**config.mk**
```make
export PLATFORM = asap7
export DESIGN_NAME = fir_coef_ctrl
export DESIGN_NICKNAME = d
export VERILOG_FILES = /design/src/rtl/fir_coef_ctrl.sv
export SDC_FILE = /design/constraint.sdc
export NUM_CORES = 1
export LEC_CHECK = 0
export BUFFER_PORTS_ARGS = -buffer_cell BUFx2_ASAP7_75t_R
export CORE_MARGIN = 2
export CORE_UTILIZATION = 50
export CORNER = WC
export DETAILED_ROUTE_END_ITERATION = 8
export PLACE_DENSITY_LB_ADDON = 0.08
export SYNTH_ARGS = -nofsm -noshare
export SYNTH_HDL_FRONTEND = slang
export SYNTH_SLANG_ARGS = --single-unit
```
**constraint.sdc**
```tcl
# times in ps, capacitances in fF
create_clock -name clk -period 650 [get_ports clk]
set_clock_uncertainty 10 [all_clocks]
set_input_delay 65 -clock clk [delete_from_list [all_inputs] [get_ports clk]]
set_output_delay 65 -clock clk [all_outputs]
set_load 3 [all_outputs]
```
**src/rtl/fir_coef_ctrl.sv**
```systemverilog
// Coefficient bank sequencer for the transposed-form FIR chain: shadow/active banks, atomic swap,
// enable and valid generation. Define FIR_CTRL_ZERO_FLUSH_EN to flush L zero samples after each swap.
module fir_coef_ctrl #(
    parameter int ORDER    = 1,
    parameter int COEF_W   = 18,
    parameter int COEF_RST = 123,
    parameter int ADDR_W   = 4
) (
    input  logic                        clk,
    input  logic                        rst,
    input  logic                        s_valid,
    output logic                        s_ready,
    output logic                        filt_ena,
    output logic                        x_zero,
    output logic                        dout_valid,
    input  logic                        cfg_valid,
    output logic                        cfg_ready,
    input  logic [ADDR_W-1:0]           cfg_addr,
    input  logic [COEF_W-1:0]           cfg_data,
    input  logic                        cfg_commit,
    output logic                        commit_done,
    output logic                        busy,
    output logic [(ORDER+1)*COEF_W-1:0] coef_out
);
    // state     | meaning
    // ST_RUN    | normal streaming, samples accepted, commit requests start a swap
    // ST_SWAP   | one cycle: shadow copied to active, token history cleared
    // ST_FLUSH  | L cycles of zero input to purge pre-swap history (macro builds only)

    localparam int NTAP  = ORDER + 1;
    localparam int L     = ORDER + 2;
    localparam int TOK_W = L - 1;
    localparam logic [COEF_W-1:0] COEF_RST_V = COEF_W'(COEF_RST);

    typedef enum logic [1:0] {
        ST_RUN   = 2'd0,
        ST_SWAP  = 2'd1,
        ST_FLUSH = 2'd2
    } state_t;

    state_t            r_state;
    logic              r_pending;
    // Only the bits that feed dout_valid are kept; the oldest token bit is never observed.
    logic [TOK_W-1:0]  r_tok;
    logic [COEF_W-1:0] r_shadow [NTAP];
    logic [COEF_W-1:0] r_active [NTAP];

`ifdef FIR_CTRL_ZERO_FLUSH_EN
    localparam int CNT_W = $clog2(L + 1);
    logic [CNT_W-1:0]  r_cnt;
`endif

    logic w_accept;
    logic w_cfg_wr;
    logic w_start;

    assign s_ready   = rst & (r_state == ST_RUN);
    assign cfg_ready = rst & (r_state != ST_SWAP);
    assign busy      = rst & ((r_state != ST_RUN) | r_pending);
    assign w_accept  = s_valid & s_ready;
    assign w_cfg_wr  = cfg_valid & cfg_ready;
    assign w_start   = (r_state == ST_RUN) & (r_pending | cfg_commit);

`ifdef FIR_CTRL_ZERO_FLUSH_EN
    assign x_zero    = rst & (r_state == ST_FLUSH);
    assign filt_ena  = w_accept | x_zero;
`else
    assign x_zero    = 1'b0;
    assign filt_ena  = w_accept;
`endif

    always_comb begin
        coef_out = '0;
        for (int i = 0; i < NTAP; i++) begin
            coef_out[i*COEF_W +: COEF_W] = r_active[i];
        end
    end

    always_ff @(posedge clk or negedge rst) begin
        if (!rst) begin
            r_state     <= ST_RUN;
            r_pending   <= 1'b0;
            r_tok       <= '0;
            dout_valid  <= 1'b0;
            commit_done <= 1'b0;
`ifdef FIR_CTRL_ZERO_FLUSH_EN
            r_cnt       <= '0;
`endif
            for (int i = 0; i < NTAP; i++) begin
                r_shadow[i] <= COEF_RST_V;
                r_active[i] <= COEF_RST_V;
            end
        end else begin
            commit_done <= 1'b0;
            dout_valid  <= filt_ena & r_tok[TOK_W-1];

            if (filt_ena) begin
                r_tok <= (r_tok << 1) | TOK_W'(w_accept);
            end

            // Commits arriving while busy are held; repeated ones collapse into the one flag.
            if (w_start) begin
                r_pending <= 1'b0;
            end else if (cfg_commit) begin
                r_pending <= 1'b1;
            end

            // Addresses above ORDER match no tap and are silently dropped.
            if (w_cfg_wr) begin
                for (int i = 0; i < NTAP; i++) begin
                    if (cfg_addr == ADDR_W'(i)) begin
                        r_shadow[i] <= cfg_data;
                    end
                end
            end

            case (r_state)
                ST_RUN: begin
                    if (w_start) begin
                        r_state <= ST_SWAP;
                    end
                end
                ST_SWAP: begin
                    for (int i = 0; i < NTAP; i++) begin
                        r_active[i] <= r_shadow[i];
                    end
                    r_tok <= '0;
`ifdef FIR_CTRL_ZERO_FLUSH_EN
                    r_cnt   <= CNT_W'(L - 1);
                    r_state <= ST_FLUSH;
`else
                    r_state     <= ST_RUN;
                    commit_done <= 1'b1;
`endif
                end
`ifdef FIR_CTRL_ZERO_FLUSH_EN
                ST_FLUSH: begin
                    if (r_cnt == '0) begin
                        r_state     <= ST_RUN;
                        commit_done <= 1'b1;
                    end else begin
                        r_cnt <= r_cnt - 1'b1;
                    end
                end
`endif
                default: r_state <= ST_RUN;
            endcase
        end
    end

endmodule

```
# Yosys cells after proc, flatten, opt, wreduce, memory -nomap -nowiden
# Cells that the tools add are included.
# W data, S select, Z words.
# totals
register_bits	79
input_bits	27
out_inout_bits	43
word_cells	37
# classes
n_eq_ne	4
mux	7
n_bitwise	10
reduce_logical	7
# ops
cell	n
$mux W2	4
$and A1 B1 Y1	7
$reduce_bool A2 Y1	3
$eq A4 B1 Y1 const B	1
$logic_not A4 Y1	1
$reduce_and A2 Y1	2
$mux W1	3
$eq A2 B1 Y1 const B	1
$logic_not A2 Y1	1
$ne A2 B1 Y1 const B	1
$ne A2 B2 Y1 const B	1
$or A1 B1 Y1	2
$or A2 B1 Y2	1

# Longest topological paths before layout
# Gate-level depths: netlist (run 1).
# depth
depth_word	6
depth_mapped	7
ltp_nobuf	5

# Worst setup path before layout (run 1)
# No wires, ideal clock.
# synth_timing
path_type	register -> register
start	register r_state[0]
end	register r_shadow[2] (netlist bit)
setup_ps	34.0
t_arrival_ps	331.5
required_ps	606.0
setup_slack_ps	274.5
stages_incl_launch_ff	8
path_buffers	2
period_less_slack_ps	375.5
cell_sequence	DFFASRHQNx1 -> NAND2x2 -> INVx3 -> AND4x1 -> BUFx6f -> NAND2x2 -> BUFx6f -> OA21x2
# synth_between
elab_chain_cells	4
# synth_lines
item	line_no	source
from (decl)	41	state_t r_state;
from (signal assigned)	81	r_state <= ST_RUN;
from (signal assigned)	120	r_state <= ST_SWAP;
from (signal assigned)	132	r_state <= ST_RUN;
$ne A2 B1 Y1	58	assign cfg_ready = rst & (r_state != ST_SWAP);
$and A1 B1 Y1	58	
named net cfg_ready	17	output logic cfg_ready,
$and A1 B1 Y1	61	assign w_cfg_wr = cfg_valid & cfg_ready;
$reduce_and A2 Y1 (no line)	n/a	
to (signal, indexed assignment)	112	r_shadow[i] <= cfg_data;
to (decl)	45	logic [COEF_W-1:0] r_shadow [NTAP];
# The timed path passes the listed nets, and every way through them passes these cells.
# A chain may end at the register's enable or synchronous reset.

# Worst setup path in the final report (run 1)
# layout_timing
start	register r_state[0]
end	output filt_ena
# layout_between
elab_chain_cells	3
# layout_lines
item	line_no	source
$logic_not A2 Y1	57	assign s_ready = rst & (r_state == ST_RUN);
$and A1 B1 Y1	57	
$and A1 B1 Y1	60	assign w_accept = s_valid & s_ready;
to (decl)	13	output logic filt_ena,
# No other way between the ends.

==> impl_metrics.env, run 1 <==
export IMPL_status="complete, no violations"
export IMPL_start_util_pct=51.6
export IMPL_cts_inserted_buffers=9
export IMPL_setup_worst_path_start="r_state[0]$_DFFE_PN0P_"
export IMPL_crit_type="reg -> out"
export IMPL_ys_types=21
export IMPL_r2r_start="r_state[0]$_DFFE_PN0P_"
export IMPL_min_from="cfg_data[12]"
export IMPL_cts_root_buffer="BUFx2"
export IMPL_ys_ff_latch=78
export IMPL_port_buffers=68
export IMPL_grtUsagem3_pct=10.7
export IMPL_yosysSeqAreaShare_pct=60.0
export IMPL_hold_viol=0
export IMPL_grt_pass1_vias=2946
export IMPL_slew_violations=0
export IMPL_use_m2_pct=13.0
export IMPL_core_um2=95.5
export IMPL_syn_area_um2=49.3
export IMPL_dr_pass1_iters=3
export IMPL_antenna_left=0
export IMPL_finalInstanceArea_um2=61.5
export IMPL_die_w_um=13.9
export IMPL_die_h_um=13.9
export IMPL_vias=3161
export IMPL_synthArstFlopShare_pct=100
export IMPL_dp_cells=523
export IMPL_synth_largest_area_cell="DFFASRHQNx1"
export IMPL_syn_inst=322
export IMPL_setup_violations_final=0
export IMPL_cp_max_fo=39
export IMPL_slowest_delay_ps=133
export IMPL_clkLatencyLatePin_ps=96
export IMPL_maxCapViolCount=0
export IMPL_grt_m4_usage_pct=2.11
export IMPL_cp_start_kind="flip-flop"
export IMPL_synth_area_top_cells="DFFASRHQNx1 60%, OA21x2 12%, NAND2x1 9.6%, INVx1 5.5%, AND3x1 3.2%"
export IMPL_ir_drop_mv=1.66
export IMPL_rsz0062_at_grt="no"
export IMPL_via_per_inst=5.64
export IMPL_pre_cts_ws_ps=181
export IMPL_path_clk_slew_ps=57
export IMPL_clk_path_buf_depth=2
export IMPL_holdCritPathClass="in -> reg"
export IMPL_area_growth_synth_to_final_pct=24.8
export IMPL_gp_congestion=0.559
export IMPL_routedWlPerCell_um=1.65
export IMPL_hpwl_um=683
export IMPL_drt_iter0_markers=55
export IMPL_clock_sinks=78
export IMPL_crit_top_cell="BUFx2"
export IMPL_whs_endpoint="r_shadow[30]$_DFFE_PN0P_"
export IMPL_dpl_instance_area_um2=58.5
export IMPL_drive_gt1_share_pct=37.5
export IMPL_worstPathRequired_ps=575
export IMPL_ys_warn_count=1
export IMPL_worst_slew_pin_slew_ps=258
export IMPL_worst_slack_ps=73.4
export IMPL_num_io_pins=70
export IMPL_critPathArrivalTime_ps=502
export IMPL_busiest_layer="M2"
export IMPL_synth_top_area_share_pct=60.0
export IMPL_grt_pass1_wl_mm=1.49
export IMPL_tritoncts="done"
export IMPL_groute_usage_overall_pct=5.91
export IMPL_rr_worst_depth=5
export IMPL_slew_headroom_pct=19.4
export IMPL_syn_area_per_cell_um2=0.153
export IMPL_p_leak_nw=549
export IMPL_synth_top_flop_cell="DFFASRHQNx1"
export IMPL_grt_max_degree=80
export IMPL_yosys_top_cells_count="78 x DFFASRHQNx1, 62 x INVx1, 58 x OA21x2"
export IMPL_htree_levels=3
export IMPL_fin_crit_ps=577
export IMPL_ff2ff_setup_slack_ps=193
export IMPL_grt_overflow_total=0
export IMPL_finalNetCount=510
export IMPL_reg2reg_to="r_shadow[11]$_DFFE_PN0P_"
export IMPL_crit_path_end_kind="output pin"
export IMPL_whs_path_depth=3
export IMPL_dieArea_um2=194
export IMPL_power_density_nw_per_um2=5290
export IMPL_tns_ps=0
export IMPL_path_buf_inv=2
export IMPL_crit_family="buffers and inverters"
export IMPL_wl_um=922
export IMPL_fin_crit_sh_pct=88.7
export IMPL_path_cells="BUFx2 -> AND3x1 -> BUFx2"
export IMPL_layoutNonFillerInstCount=560
export IMPL_worst_path_max_delay_cell="BUFx2"
export IMPL_drc=0
export IMPL_fp_row_count=36
export IMPL_antenna_cells=0
export IMPL_fmax_ghz=1.73
export IMPL_synth_most_common_cell="DFFASRHQNx1"
## cell families (layout without fill, tap and decap cells)
family          count (synthesis)  count (layout)  synth area share, %
simple gates                   81              81                 14.8
buf+inv                        83             172                 9.20
compound gates                 78              78                 15.8
other cells                     2              79                0.177
flops                          78              78                 60.0
## metrics by stage
stage / util [%] / hold slack, ps / total power, W
floorplan: - / 12.2 / 0.000233
global placement: 61.2 / 90.1 / 0.000263
detailed placement: 61.2 / 90.9 / 0.000264
CTS: 64.2 / 5.76 / 0.000328
global route: 64.4 / 0.0979 / 0.000339
finish: 64.4 / 10.5 / 0.000325
## what timing repair did
action / in CTS / in global routing
hold buffers: 19 / 2
hold endpoints to repair: 24 / 2
gates resized for setup: 0 / 0
setup buffers: 0 / 0
## flip-flops by register name, indices dropped and copies added, names as in the netlist
signal	count
dout_valid	1
r_pending	1
coef_out	36
commit_done	1
r_shadow	36
r_state	1
r_tok	2
## per-layer routing
metal | up-vias | wire, um
M1 | 1228 | -
M2 | 1703 | 349
M3 | 168 | 429
M4 | 62 | 72
M5 | 0 | 70
M6 | 0 | 0
M7 | - | 0
## how the worst max path moves through the flow
stage	end	slack, ps	depth (start not counted)
final	filt_ena	73	3
after global routing	filt_ena	44	3
after CTS	filt_ena	67	3
after detailed placement	filt_ena	181	3
after global placement	filt_ena	186	3
after floorplan	r_shadow[2]$_DFFE_PN0P_	275	7
## worst min-delay path: stages
cell and delay (ps):
BUFx2 23, BUFx2 28, OA21x2 35
## layout make-up
| type | instances | area, um^2 |
|---|---|---|
| clock buffers | 14 | 1.39 |
| clock inverters | 2 | 0.146 |
| fillers | 515 | 34.0 |
| inverters | 63 | 2.80 |
| multi-input cells | 159 | 15.1 |
| flip-flops and latches | 78 | 29.6 |
| well taps | 72 | 2.10 |
| tie cells | 79 | 3.46 |
| repair buffers | 93 | 6.95 |
## placed cells by master (no fill, tap or decap), drive strengths merged, types with 2 or more instances in the layout
cell type,count
OA21,58
INV,65
AO21,20
AND3,18
BUF,107
OR2,2
NAND2,56
DFFASRHQN,78
TIEHI,78
## report_power, final
group,internal (W),switching [W],leakage (nW),total [W]
clock,0.0000283,0.0000352,24.3,0.0000636
combinational,0.0000521,0.0000583,327,0.000111
sequential,0.000136,0.0000144,198,0.000151
total,0.000217,0.000108,549,0.000325
(Power assumes the default switching activity.)
==> inputs of run 2 (changes only) <==
--- a/config.mk
+++ b/config.mk
@@ -9,8 +9,10 @@
 export CORE_MARGIN = 2
 export CORE_UTILIZATION = 50
 export CORNER = WC
+export CTS_BUF_LIST = BUFx16f_ASAP7_75t_R
 export DETAILED_ROUTE_END_ITERATION = 8
 export PLACE_DENSITY_LB_ADDON = 0.08
+export REMOVE_ABC_BUFFERS = 1
 export SYNTH_ARGS = -nofsm -noshare
 export SYNTH_HDL_FRONTEND = slang
 export SYNTH_SLANG_ARGS = --single-unit
==> run 2 against run 1 <==
Against the previous run:
- clock power is 92% higher
- cell count fell by 3.6%
- die area stayed put
- flip-flop and latch count is the same
- power rose by 18%
- wire length up 2.6%
- maximum frequency increased by 17%
- first-iteration DRC count rose by 9.1%
- utilization increased by 0.31 points
- critical path depth unchanged
- critical endpoint unchanged
- largest cell class unchanged
==> impl_metrics.env, run 2 (synthesized netlist as in run 1, its figures left out) <==
export IMPL_status="complete, no violations"
export IMPL_finalInstanceArea_um2=61.8
export IMPL_drc=0
export IMPL_regArea_um2=29.6
export IMPL_worstPathRequired_ps=575
export IMPL_antenna_left=0
export IMPL_antenna_cells=0
export IMPL_fin_crit_ps=494
export IMPL_crit_family="buffers and inverters"
export IMPL_fin_util_pct=64.7
export IMPL_finalNetCount=490
export IMPL_clkLatencyLatePin_ps=64
export IMPL_crit_type="reg -> out"
export IMPL_cts_resized=0
export IMPL_htree_levels=3
export IMPL_multi_input_area_um2=15.1
export IMPL_hold_viol=0
export IMPL_routedWlPerCell_um=1.75
export IMPL_p_leak_nw=575
export IMPL_port_buffers=68
export IMPL_hpwl_um=671
export IMPL_die_w_um=13.9
export IMPL_start_util_pct=51.6
export IMPL_dp_cells=524
export IMPL_rsz0062_at_grt="no"
export IMPL_final_cell_mix="78 x DFFASRHQNx1, 78 x TIEHIx1, 68 x BUFx2"
export IMPL_dr_pass1_iters=4
export IMPL_cp_max_fo=39
export IMPL_grt_pass1_vias=2958
export IMPL_drive_gt1_share_pct=34.8
export IMPL_gp_congestion=0.529
export IMPL_cts_hold_buf=0
export IMPL_layoutNonFillerInstCount=540
export IMPL_worst_slack_ps=156
export IMPL_cts_root_buffer="BUFx16f"
export IMPL_hold_ws_ps=0.407
export IMPL_grt_pass1_wl_mm=1.52
export IMPL_vias=3123
export IMPL_dieArea_um2=194
export IMPL_num_io_pins=70
export IMPL_maxCapViolCount=0
export IMPL_fin_crit_sh_pct=76.0
export IMPL_worst_path_max_delay_cell="BUFx3"
export IMPL_cp_start_kind="flip-flop"
export IMPL_ir_drop_mv=2.30
export IMPL_path_cells="BUFx3 -> AND3x1 -> BUFx2"
export IMPL_crit_path_end_kind="output pin"
export IMPL_drt_iter0_markers=60
export IMPL_power_density_nw_per_um2=6210
export IMPL_slew_headroom_pct=35.7
export IMPL_pre_cts_ws_ps=186
export IMPL_clock_sinks=78
export IMPL_postCtsSetupRepairBufs=0
export IMPL_grt_max_degree=67
export IMPL_via_per_inst=5.78
export IMPL_dpl_instance_area_um2=58.5
export IMPL_clk_path_buf_depth=2
export IMPL_cts_inserted_buffers=9
export IMPL_slew_violations=0
export IMPL_core_um2=95.5
export IMPL_tritoncts="done"
export IMPL_area_growth_synth_to_final_pct=25.4
export IMPL_fp_row_count=36
export IMPL_die_h_um=13.9
export IMPL_grt_overflow_total=0
export IMPL_critPathArrivalTime_ps=419
export IMPL_worst_slew_pin_slew_ps=206
export IMPL_slowest_delay_ps=110
export IMPL_holdCritPathClass="in -> async"
export IMPL_wl_um=946
export IMPL_setup_violations_final=0
export IMPL_path_buf_inv=2
export IMPL_path_clk_slew_ps=16
export IMPL_fmax_ghz=2.02
export IMPL_n_fill_cell=522
export IMPL_groute_usage_overall_pct=6.03
-- run 2: worst paths after layout --
check | startpoint | endpoint | slack [ps] | cells after the start
hold reg to reg | r_tok[0]$_DFFE_PN0P_ | r_tok[1]$_DFFE_PN0P_ | 91 | 2
max in group asynchronous | rst | coef_out[0]$_DFFE_PN1P_ | 411 | 2
hold / removal | rst | coef_out[27]$_DFFE_PN0P_ | 0.4 | 1
setup / recovery | r_state[0]$_DFFE_PN0P_ | filt_ena | 156 | 3
setup reg to reg | r_state[0]$_DFFE_PN0P_ | r_shadow[12]$_DFFE_PN0P_ | 202 | 6
min in group clk | cfg_data[14] | r_shadow[32]$_DFFE_PN0P_ | 29 | 2
-- run 2: through the flow --
stage          TNS [ps]  total power [W]
2_1_floorplan     -1815         0.000232
3_3_place_gp          0         0.000264
3_5_place_dp          0         0.000265
4_1_cts               0         0.000387
5_1_grt               0         0.000397
6_report              0         0.000384
-- run 2: cell type report --
| class | instances | share of cell area, % |
|---|---|---|
| Tie cell | 79 | 5.59 |
| Sequential cell | 78 | 47.8 |
| Multi-Input combinational cell | 159 | 24.4 |
| Clock inverter | 7 | 0.684 |
| Timing Repair Buffer | 73 | 8.85 |
| Clock buffer | 9 | 4.67 |
| Tap cell | 72 | 3.40 |
| Inverter | 63 | 4.53 |
-- run 2: power by group --
group	leakage [nW]	internal, W	switching [W]
clock	69.0	0.0000764	0.0000456
sequential	198	0.000138	0.0000145
combinational	308	0.0000507	0.0000579
total	575	0.000265	0.000118
-- run 2: routing by layer --
layer	vias up	track usage [%]	wire (um)
M5	0	2.85	59
M4	51	2.64	88
M7	-	0	0
M6	0	0	0
M1	1188	-	-
M3	180	11.5	447
M2	1704	12.7	351
